File: src/rtl/ex_mem_loader.sv
// Host byte-stream loader: 'L' frames write 16-byte records into the core's external-memory ports, 'G' releases cpu_reset.
// Define LOADER_CHECKSUM_EN to append and verify a trailing XOR checksum byte on every load frame.
module ex_mem_loader (
    input  logic        clk,
    input  logic        reset,
    input  logic [7:0]  in_data,
    input  logic        in_valid,
    output logic        in_ready,
    output logic        enable_load_ex_mem,
    output logic [8:0]  InstExMemAddress,
    output logic [31:0] InstExMemData1,
    output logic [31:0] InstExMemData2,
    output logic [8:0]  DataExMemAddress,
    output logic [31:0] DataExMemData1,
    output logic [31:0] DataExMemData2,
    output logic        cpu_reset,
    output logic        err
);

    localparam int unsigned ByteW    = 8;
    localparam int unsigned AddrW    = 9;
    localparam int unsigned IdxW     = 4;
    localparam int unsigned PartialW = 15 * ByteW;
    localparam logic [ByteW-1:0] CmdLoad = 8'h4C;
    localparam logic [ByteW-1:0] CmdGo   = 8'h47;

    typedef enum logic [2:0] {
        Idle,
        Count,
        Rec,
        Write,
`ifdef LOADER_CHECKSUM_EN
        Csum,
`endif
        Run
    } state_t;

    state_t              state;
    logic [IdxW-1:0]     byteIdx;
    logic [ByteW-1:0]    recsLeft;
    logic [PartialW-1:0] recShift;
`ifdef LOADER_CHECKSUM_EN
    logic [ByteW-1:0]    csumAcc;
`endif

    logic accept;
    assign accept = in_valid && in_ready;

    // Both ports share one word-pair address.
    assign DataExMemAddress = InstExMemAddress;

    always_ff @(posedge clk) begin
        if (reset) begin
            state              <= Idle;
            in_ready           <= 1'b0;
            enable_load_ex_mem <= 1'b0;
            InstExMemAddress   <= '0;
            InstExMemData1     <= '0;
            InstExMemData2     <= '0;
            DataExMemData1     <= '0;
            DataExMemData2     <= '0;
            cpu_reset          <= 1'b1;
            err                <= 1'b0;
            byteIdx            <= '0;
            recsLeft           <= '0;
            recShift           <= '0;
`ifdef LOADER_CHECKSUM_EN
            csumAcc            <= '0;
`endif
        end else begin
            enable_load_ex_mem <= 1'b0;
            in_ready           <= 1'b1;

            if (accept) begin
                case (state)
                    Idle, Run: begin
                        if (in_data == CmdLoad) begin
                            state            <= Count;
                            InstExMemAddress <= '0;
                            cpu_reset        <= 1'b1;
                            err              <= 1'b0;
`ifdef LOADER_CHECKSUM_EN
                            csumAcc          <= '0;
`endif
                        end else if (in_data == CmdGo) begin
                            // 'G' only releases the core from a clean IDLE.
                            if (state == Idle && !err) begin
                                cpu_reset <= 1'b0;
                                state     <= Run;
                            end
                        end else begin
                            err <= 1'b1;
                        end
                    end
                    Count: begin
                        recsLeft <= in_data;
                        byteIdx  <= '0;
                        state    <= Rec;
                    end
                    Rec: begin
                        byteIdx  <= byteIdx + IdxW'(1);
                        recShift <= {in_data, recShift[PartialW-1:ByteW]};
`ifdef LOADER_CHECKSUM_EN
                        csumAcc  <= csumAcc ^ in_data;
`endif
                        // Last byte arrives live; earlier 15 sit little-endian in recShift.
                        if (byteIdx == IdxW'(15)) begin
                            InstExMemData1     <= recShift[31:0];
                            InstExMemData2     <= recShift[63:32];
                            DataExMemData1     <= recShift[95:64];
                            DataExMemData2     <= {in_data, recShift[119:96]};
                            enable_load_ex_mem <= 1'b1;
                            in_ready           <= 1'b0;
                            state              <= Write;
                        end
                    end
`ifdef LOADER_CHECKSUM_EN
                    Csum: begin
                        if (in_data != csumAcc) begin
                            err <= 1'b1;
                        end
                        state <= Idle;
                    end
`endif
                    default: ;
                endcase
            end

            // Count byte 0 wraps through 255 so it yields 256 records.
            if (state == Write) begin
                InstExMemAddress <= InstExMemAddress + AddrW'(2);
                recsLeft         <= recsLeft - ByteW'(1);
                if (recsLeft == ByteW'(1)) begin
`ifdef LOADER_CHECKSUM_EN
                    state <= Csum;
`else
                    state <= Idle;
`endif
                end else begin
                    state <= Rec;
                end
            end
        end
    end

endmodule

File: config.mk
export PLATFORM = ihp-sg13g2
export DESIGN_NAME = ex_mem_loader
export DESIGN_NICKNAME = d
export VERILOG_FILES = /design/src/rtl/ex_mem_loader.sv
export SDC_FILE = /design/constraint.sdc
export NUM_CORES = 1
export LEC_CHECK = 0
export ABC_AREA = 1
export BUFFER_PORTS_ARGS = -buffer_cell sg13g2_buf_2
export CAP_MARGIN = 5
export CORE_MARGIN = 24
export CORE_UTILIZATION = 40
export DETAILED_ROUTE_END_ITERATION = 12
export HOLD_SLACK_MARGIN = 0.12
export PLACE_DENSITY = 0.69
export SYNTH_ARGS = -nofsm -noshare
export SYNTH_HDL_FRONTEND = slang
export SYNTH_SLANG_ARGS = --single-unit
File: constraint.sdc
create_clock -name clk -period 1.17 [get_ports clk]
set_input_delay 0.234 -clock clk [delete_from_list [all_inputs] [get_ports clk]]
set_output_delay 0.234 -clock clk [all_outputs]
set_load 0.005 [all_outputs]
# After elaboration in Yosys (flattened, before gate mapping)
# Index checks and enable logic that the tools add are counted.
[op_classes]
n_addsub = 3
eq_ne = 12
n_mux = 25
bitwise_logic = 2
n_reduce_logical = 22
[op_table]
columns = ["op", "count"]
rows = [
  ["$mux W9", 4],
  ["$mux W8", 3],
  ["$mux W3", 6],
  ["$eq A8 B7 Y1 const B", 2],
  ["$reduce_bool A2 Y1", 7],
  ["$add A9 B2 Y9 const B", 1],
  ["$mux W1", 9],
  ["$pmux W3 S3", 1],
  ["$reduce_and A3 Y1", 3],
  ["$eq A8 B1 Y1 const B", 1],
  ["$ne A4 B4 Y1 const B", 2],
  ["$pmux W4 S2", 1],
  ["$sub A8 B1 Y8 const B", 1],
  ["$eq A3 B2 Y1 const B", 2],
  ["$reduce_and A2 Y1", 3],
  ["$reduce_and A5 Y1", 1],
  ["$add A4 B1 Y4 const B", 1],
  ["$eq A4 B4 Y1 const B", 1],
  ["$reduce_and A4 Y1", 1],
  ["$reduce_bool A4 Y1", 1],
  ["$eq A3 B1 Y1 const B", 1],
  ["$eq A3 B3 Y1 const B", 1],
  ["$logic_not A3 Y1", 1],
  ["$ne A3 B3 Y1 const B", 1],
  ["other kinds (7)", 9],
]
[word_totals]
regBits = 276
output_inout_bits = 150
wordCells = 77

# Logic depth before layout (Yosys ltp)
# Gate-level depths: netlist of the first run.
[depth]
depth_word = 8
ltp_mapped = 12
mapped_depth_nobuf = 11

# Worst setup path before layout of the first run
# No wires, ideal clock.
[synth_timing]
path_kind = "register to register"
start = "reg state[2]"
end = "reg DataExMemData2[10]"
setup_ps = 128
arrival_ps = 965
required_time_ps = 1042
slack_ps = 77
path_stages_with_launch = 13
synth_period_minus_slack_ps = 1093
path_cell_list = "dfrbpq_1 > inv_2 > nand2_2 > nor2_2 > inv_2 > nor2_2 > buf_4 > nand2_2 > nor2_2 > buf_4 > buf_8 > nand2_1 > o21ai_1"
[synth_between]
elab_chain_cells = 2
[synth_rtl]
columns = ["element", "line", "rtl"]
rows = [
  ["start: declaration", "38", "state_t state;"],
  ["start signal: assignment", "54", "state <= Idle;"],
  ["start signal: assignment", "78", "state <= Count;"],
  ["start signal: assignment", "89", "state <= Run;"],
  ["$eq A3 B2 Y1", "75", "case (state)"],
  ["$reduce_and A3 Y1 (no source line)", "n/a", ""],
  ["end signal: assignment", "111", "DataExMemData2 <= {in_data, recShift[119:96]};"],
  ["end: declaration", "15", "output logic [31:0] DataExMemData2,"],
]
# No other way between the ends.
# A chain may end at the register's enable or synchronous reset.

# Worst setup path in the final report of the first run
[layout_timing]
start = "reg state[2]"
end = "reg recShift[76]"
[layout_between]
elab_chain_cells = 2
[layout_rtl]
columns = ["element", "line", "rtl"]
rows = [
  ["$eq A3 B2 Y1", "75", ""],
  ["$reduce_and A2 Y1 (no source line)", "n/a", ""],
  ["end signal: assignment", "102", "recShift <= {in_data, recShift[PartialW-1:ByteW]};"],
  ["end: declaration", "41", "logic [PartialW-1:0] recShift;"],
]
# No other way between the ends.

==> results by group, run 1 <==
Hold path
  – Min-Delay Path Class: input pin to flip-flop
  – Hold path cells: 3

Power
  – Leakage: 1660 nW
  – Peak VDD IR: between 0.02 and 0.03 V
  – Cell Pwr Density: approximately 740 nW/um^2

GRT
  – Total GRT Usage: 6.86%
  – First-pass GRT wire length: 63800 um
  – Initial antenna violation count: 0
  – Largest net degree at the start of global routing: 9
  – Global route overflow: 0
  – Vias in the first global route: 9682

Critical path
  – CP max FO: 8
  – CP Buf/Inv Count: 6
  – Crit end category: flip-flop
  – Cell family with most CP delay: buffers and inverters
  – Crit path kind: flip-flop to flip-flop
  – Critical-path cell list: inv_2, nand2_2, nor2_2, inv_2, nor2_2, buf_2, buf_8, buf_8, buf_2, o21ai_1, a21oi_1
  – CP startpoint kind: flip-flop
  – CP Data Required Time: between 1 and 1.5 ns
  – Crit. path cell count: 11
  – Max incr delay on CP: 0.18 ns
  – Worst EP arrival: between 1 and 1.5 ns
  – Path depth of the worst reg2reg path: 11
  – Worst path slowest cell: dfrbpq_2

Detailed routing
  – Via density: 5.00
  – Drt total wl: 42200 um
  – Vias: 9257
  – # DRC: 0
  – Drt pass-1 iters: 5
  – Detail Route Antenna Nets: 0
  – Metal4 WL: around 590 um
  – Metal2 WL: 23400 um
  – WL/cell: between 20 and 25 um
  – Detail Route Metal3 WL: 18200 um
  – DRT iter0 DRCs: 399

Timing
  – Slew @ Worst Pin: between 0.15 and 0.2 ns
  – Final worst setup slack: -0.00536 ns
  – Hold slack final: 0.141 ns
  – Final slew viol count: 0
  – Post-layout min period: about 1.2 ns
  – Clock Skew: 0.00861 ns
  – Achievable Freq: ~0.85 GHz
  – Max-fanout violation count: 0
  – Slew HR: 92.1%
  – Hold Fails Final Rpt: 0
  – RSZ-0062 raised after global routing: true
  – Setup Viol. Count Final: 1
  – Period utilization: 100%

Die
  – Core area: 52500 sq um
  – Die X: around 280 um
  – Starting density of the core: 40.8%
  – Die height: 279 um
  – Num ports: around 160
  – Die area: about 78000 sq um
  – Tapcell Cnt: 0
  – Site Rows: 60

Finish
  – Layout Utilization: 55.6%
  – Fill cells: about 2800
  – Synth-to-Final Area Change: 36.0%
  – Proportion of layout cells with a drive suffix above 1: between 20% and 30%
  – Diode count: 0
  – Post-layout nets: about 1900
  – Final std cells w/o fill: 1851

Placed design
  – Input/output buffers: 158
  – Placer Congestion: 0.513
  – Placed insts: roughly 1800
  – Pre-CTS WS: -0.0124 ns
  – HPWL reported at the end of detailed placement: 32500 um

Synth
  – Post-Syn Instances: around 1300
  – Register area share after synthesis: 62.9%
  – Syn_area_per_cell: 16.7 sq um
  – Main area contributors after synthesis: dfrbpq_1 63%, o21ai_1 11%, inv_1 6.8%
  – Area leader, netlist: dfrbpq_1
  – Most frequent cell after synthesis: dfrbpq_1
  – Synthesis-stage register bit count: between 200 and 300
  – Synth top area share: between 60% and 70%
  – Synth Warn #: 1
  – Synth Cell Area: 21400 sq um
  – Synth top cells by count: 275 x dfrbpq_1, 268 x inv_1, 263 x o21ai_1
  – Synth Flop Type: dfrbpq_1
  – Synth unique cells: 26

Clock tree
  – Clock root cell: buf_8
  – CTS Buf Count: between 40 and 50
  – CTS Buffer Depth: 3
  – Clock Latency Late Sink: roughly 0.30 ns
  – Htree depth: 3
  – # clock sinks: roughly 280
  – Clock-pin slew on the worst setup and hold paths: approximately 0.030 ns
  – TritonCTS clock tree: done

Outcome
  – Failing checks: setup timing
  – Outcome: finished with violations

Flow run
  – Max-cap violation count: 0
## stage by stage
step	setup TNS (ns)	area (sq um)	total power, mW
after floorplan	0	23400	13.1
after global placement	0	25900	13.2
after detailed placement	-0.0305	25900	13.2
after CTS	0	28100	21.6
after global routing	-10.61	29200	22.0
final	-0.00536	29200	21.5
## area by class of cell
class / instances / area, sq um / share of cell area (%)
multi-input combinational: 647 / 5930 / 20.3
timing repair buffer: 332 / 4190 / 14.4
tie: 277 / 2010 / 6.89
sequential: 275 / 13500 / 46.2
clock buffer: 50 / 2070 / 7.11
inverter: 270 / 1480 / 5.06
## routing by layer
metal	track usage [%]	up-vias	share of wire, %
Metal5	0	-	0
Metal2	17.0	4026	55
Metal4	0.110	0	1.4
Metal3	11.0	116	43
Metal1	-	5115	-
## state kept, by name, indices dropped and copies added, names as in the netlist, 3 cells and up
signal	flops
InstExMemData1	32
recShift	120
DataExMemAddress	8
state	3
byteIdx	4
InstExMemData2	32
DataExMemData2	32
recsLeft	8
DataExMemData1	32
## worst reg2reg max path: stages, from the launching register on
cell and delay, ns:
dfrbpq_2 0.18, inv_2 0.04, nand2_2 0.05, nor2_2 0.08, inv_2 0.04, nor2_2 0.07
buf_2 0.12, buf_8 0.10, buf_8 0.08, buf_2 0.12, o21ai_1 0.08, a21oi_1 0.08
## power breakdown
group	switching, mW	internal, mW	total [mW]
sequential	0.00756	12.7	12.8
clock	2.77	5.63	8.40
combinational	0.257	0.117	0.374
## path summary, 6_finish.rpt
path | endpoint | slack (ns) | from
setup / recovery | recShift[76] | -0.005 | state[2]
hold / removal | recShift[119] | 0.14 | in_data[7]
setup reg to reg | recShift[76] | -0.005 | state[2]
hold reg to reg | InstExMemData1[5] | 0.29 | recShift[5]
## layout by cell type, fill, tap and decap left out, types with 6 or more instances in the layout
cell type        n
a21oi_1        143
buf_1           76
buf_16          59
buf_2          183
buf_4           10
buf_8           48
dfrbpq_1       273
dlygate4sd3_1    6
inv_1          267
nand2_1         75
nand2_2         93
nand2b_1         6
nand3_1         16
nor2_1          23
nor3_1           6
o21ai_1        263
tiehi          275
## logic make-up after synthesis
group	count (synthesis)	share of synthesized area, %
AOI/OAI and AO/OA	411	17.5
buffers and inverters	356	11.1
DFF	275	62.9
and+or+nand+nor	235	8.46
other	2	0.0677
xor gates and xnor gates	1	0.0677
## timing repair
item,4_1_cts,5_1_grt
endpoints found under the setup margin,12,205
pin swaps,0,4
cloned,0,0
hold buffers,6,0
gates resized for setup,7,148
hold endpoints to repair,7,0
setup buffers,0,8
No activity file was read; power rests on OpenSTA's default activity.
==> run 2, diff against run 1 <==
- PLACE_DENSITY: 0.69 -> 0.66
- clock period: 1.17 -> 1.1 ns (I/O delays scaled with it)
==> run 2 against run 1 <==
Against the previous run:
- the flow still finishes with violations (setup timing)
- critical path depth is 1 higher
- cell count is 2.5% higher
- design area up 4.7%
- highest routed layer unchanged
- via count rose by 2.4%
- wire length rose by 4.1%
- non-clock buffer count increased by 47
==> results by group, run 2 (synthesis gave the netlist of run 1 again) <==
Die
  – Site Rows: 60 (unchanged)
  – Starting density of the core: 40.8% (unchanged)
  – Tapcell Cnt: 0 (unchanged)
  – Die height: 279 um (unchanged)
  – Num ports: 161 (unchanged)
  – Die X: 279 um (unchanged)
  – Core area: 52500 sq um (unchanged)
  – Die area: 78100 sq um (unchanged)

Finish
  – Reg with most FFs: recShift
  – Most frequent cells in the layout: 275 x tiehi, 273 x dfrbpq_1, 265 x inv_1, 263 x o21ai_1, 192 x buf_2
  – Fill cells: 2714 (-3.2%)
  – Final std cells w/o fill: 1898 (+2.5%)
  – Max FFs per register: 120 (unchanged)
  – Synth-to-Final Area Change: 42.5%
  – Post-route cell area: 30500 sq um (+4.7%)
  – Commonest non-fill, non-tap cell in the layout: tiehi
  – Proportion of layout cells with a drive suffix above 1: 25.7% (+3.6 points)
  – Diode count: 0 (unchanged)
  – Post-layout nets: 1905 (+2.5%)
  – Layout Utilization: 58.2% (+2.6 points)

Placed design
  – Placer Congestion: 0.503 (-2.0%)
  – Input/output buffers: 158 (unchanged)
  – HPWL reported at the end of detailed placement: 33100 um (+1.7%)
  – Placed insts: 1819 (+1.8%)
  – DP Area: 26200 sq um (+1.2%)

GRT
  – Total GRT Usage: 7.17% (+0.30 points)
  – First-pass GRT wire length: 66100 um (+3.7%)
  – Vias in the first global route: 9774 (+0.95%)
  – Initial antenna violation count: 0 (unchanged)
  – Global route overflow: 0 (unchanged)
  – Largest net degree at the start of global routing: 9 (unchanged)

Timing
  – Slew HR: 91.4% (-0.65 points)
  – Hold slack final: 0.142 ns (+0.00126 ns)
  – Post-layout min period: 1.19 ns (+0.0120 ns)
  – Clock Skew: 0.00691 ns (-0.00170 ns)
  – Slew @ Worst Pin: 0.215 ns (+0.0162 ns)
  – Period utilization: 108% (+7.5 points)
  – Setup Viol. Count Final: 186 (+185)
  – RSZ-0062 raised after global routing: true
  – Hold Fails Final Rpt: 0 (unchanged)
  – Final slew viol count: 0 (unchanged)
  – Final worst setup slack: -0.0873 ns (-0.0820 ns)
  – Achievable Freq: 0.842 GHz (-1.0%)
  – Max-fanout violation count: 0 (unchanged)

Power
  – Cell Pwr Density: 754 nW/um^2 (+2.1%)
  – Leakage: 1620 nW (-2.8%)
  – Peak VDD IR: 0.0315 V (+19%)

Clock tree
  – CTS Buffer Depth: 3 (unchanged)
  – Htree depth: 3 (unchanged)
  – # clock sinks: 275 (unchanged)
  – Clock-pin slew on the worst setup and hold paths: 0.03 ns (about the same)
  – Clock root cell: buf_8
  – CTS Buf Count: 44 (unchanged)
  – TritonCTS clock tree: done
  – Clock Latency Late Sink: 0.31 ns (about the same)

Critical path
  – R2r endpoint: byteIdx[2]
  – Reg2reg start: state[1]
  – CP max FO: 3 (-5)
  – CP startpoint kind: flip-flop
  – Crit path kind: flip-flop to flip-flop
  – CP Data Required Time: 1.28 ns (-0.06 ns)
  – Crit end category: flip-flop
  – FF-to-FF setup slack: -0.09 ns (-0.08 ns)
  – Worst EP arrival: 1.37 ns (+0.03 ns)
  – Path depth of the worst reg2reg path: 12 (+1)

Hold path
  – Hold path cells: 3 (unchanged)
  – Min-Delay Path Class: input pin to flip-flop
  – Min-delay src: in_data[1]
  – Hold Crit Endpoint: recShift[113]

Detailed routing
  – Via density: 5.00 (-0.12%)
  – DRT iter0 DRCs: 493 (+24%)
  – Vias: 9481 (+2.4%)
  – Detail Route Metal3 WL: 18600 um (+2.3%)
  – Metal4 WL: 803 um (+37%)
  – Drt pass-1 iters: 5 (unchanged)
  – Metal2 WL: 24500 um (+4.7%)
  – Drt total wl: 43900 um (+4.1%)
  – Detail Route Antenna Nets: 0 (unchanged)
  – DR top layer: Metal4
  – # DRC: 0 (unchanged)
  – WL/cell: 23.1 um (+1.5%)

Outcome
  – Outcome: finished with violations
  – Failing checks: setup timing

Flow run
  – Max-cap violation count: 0 (unchanged)
-- run 2: cell type report --
class | count | area [sq um] | share of cell area [%]
tie cells | 277 | 2010 | 6.58
multi-input cells | 647 | 6050 | 19.8
flip-flops and latches | 275 | 13500 | 44.1
clock buffers | 50 | 2070 | 6.78
inverters | 270 | 1480 | 4.84
repair buffers | 379 | 5450 | 17.9
-- run 2: layer usage --
layer / vias to the layer above / track usage, %
Metal5: - / 0
Metal3: 135 / 11.2
Metal2: 4118 / 18.2
Metal1: 5228 / -
Metal4: 0 / 0
-- run 2: stage by stage --
stage / setup WS [ns] / total power [mW] / TNS (ns)
after floorplan: 0.00673 / 13.9 / 0
after global placement: -0.0526 / 14.1 / -2.47
after detailed placement: -0.271 / 14.1 / -14.60
after CTS: -0.0773 / 23.1 / -5.08
after global routing: -0.173 / 23.6 / -25.77
final: -0.0873 / 23.0 / -5.54
-- run 2: worst max path at each step --
stage,cells after the start,from,endpoint
after floorplan,12,state[2],DataExMemData2[10]
after global placement,8,in_valid,recShift[86]
after detailed placement,10,state[1],recShift[91]
after CTS,12,state[2],InstExMemData1[16]
after global routing,12,state[2],recShift[114]
final,12,state[1],byteIdx[2]
-- run 2: power by group --
group | switching (mW) | total (mW) | internal, mW
registers | 0.00782 | 13.6 | 13.6
clock network | 2.99 | 8.98 | 5.99
logic | 0.294 | 0.485 | 0.191
-- run 2: critical path, cell delays in order (launching register included) --
cell	delay, ns
dfrbpq_2	0.19
buf_1	0.09
buf_8	0.08
buf_8	0.06
nor2_2	0.04
buf_1	0.08
nor2_2	0.06
inv_2	0.04
nor3_2	0.12
inv_2	0.07
buf_2	0.09
a21oi_1	0.09
nor3_1	0.05
-- run 2: timing repair --
action,in CTS,in global routing
pin swaps,1,10
resized for setup,96,187
cloned,0,0
endpoints found under the setup margin,234,258
hold endpoints to repair,4,0
hold buffers,4,0
setup buffers,10,18
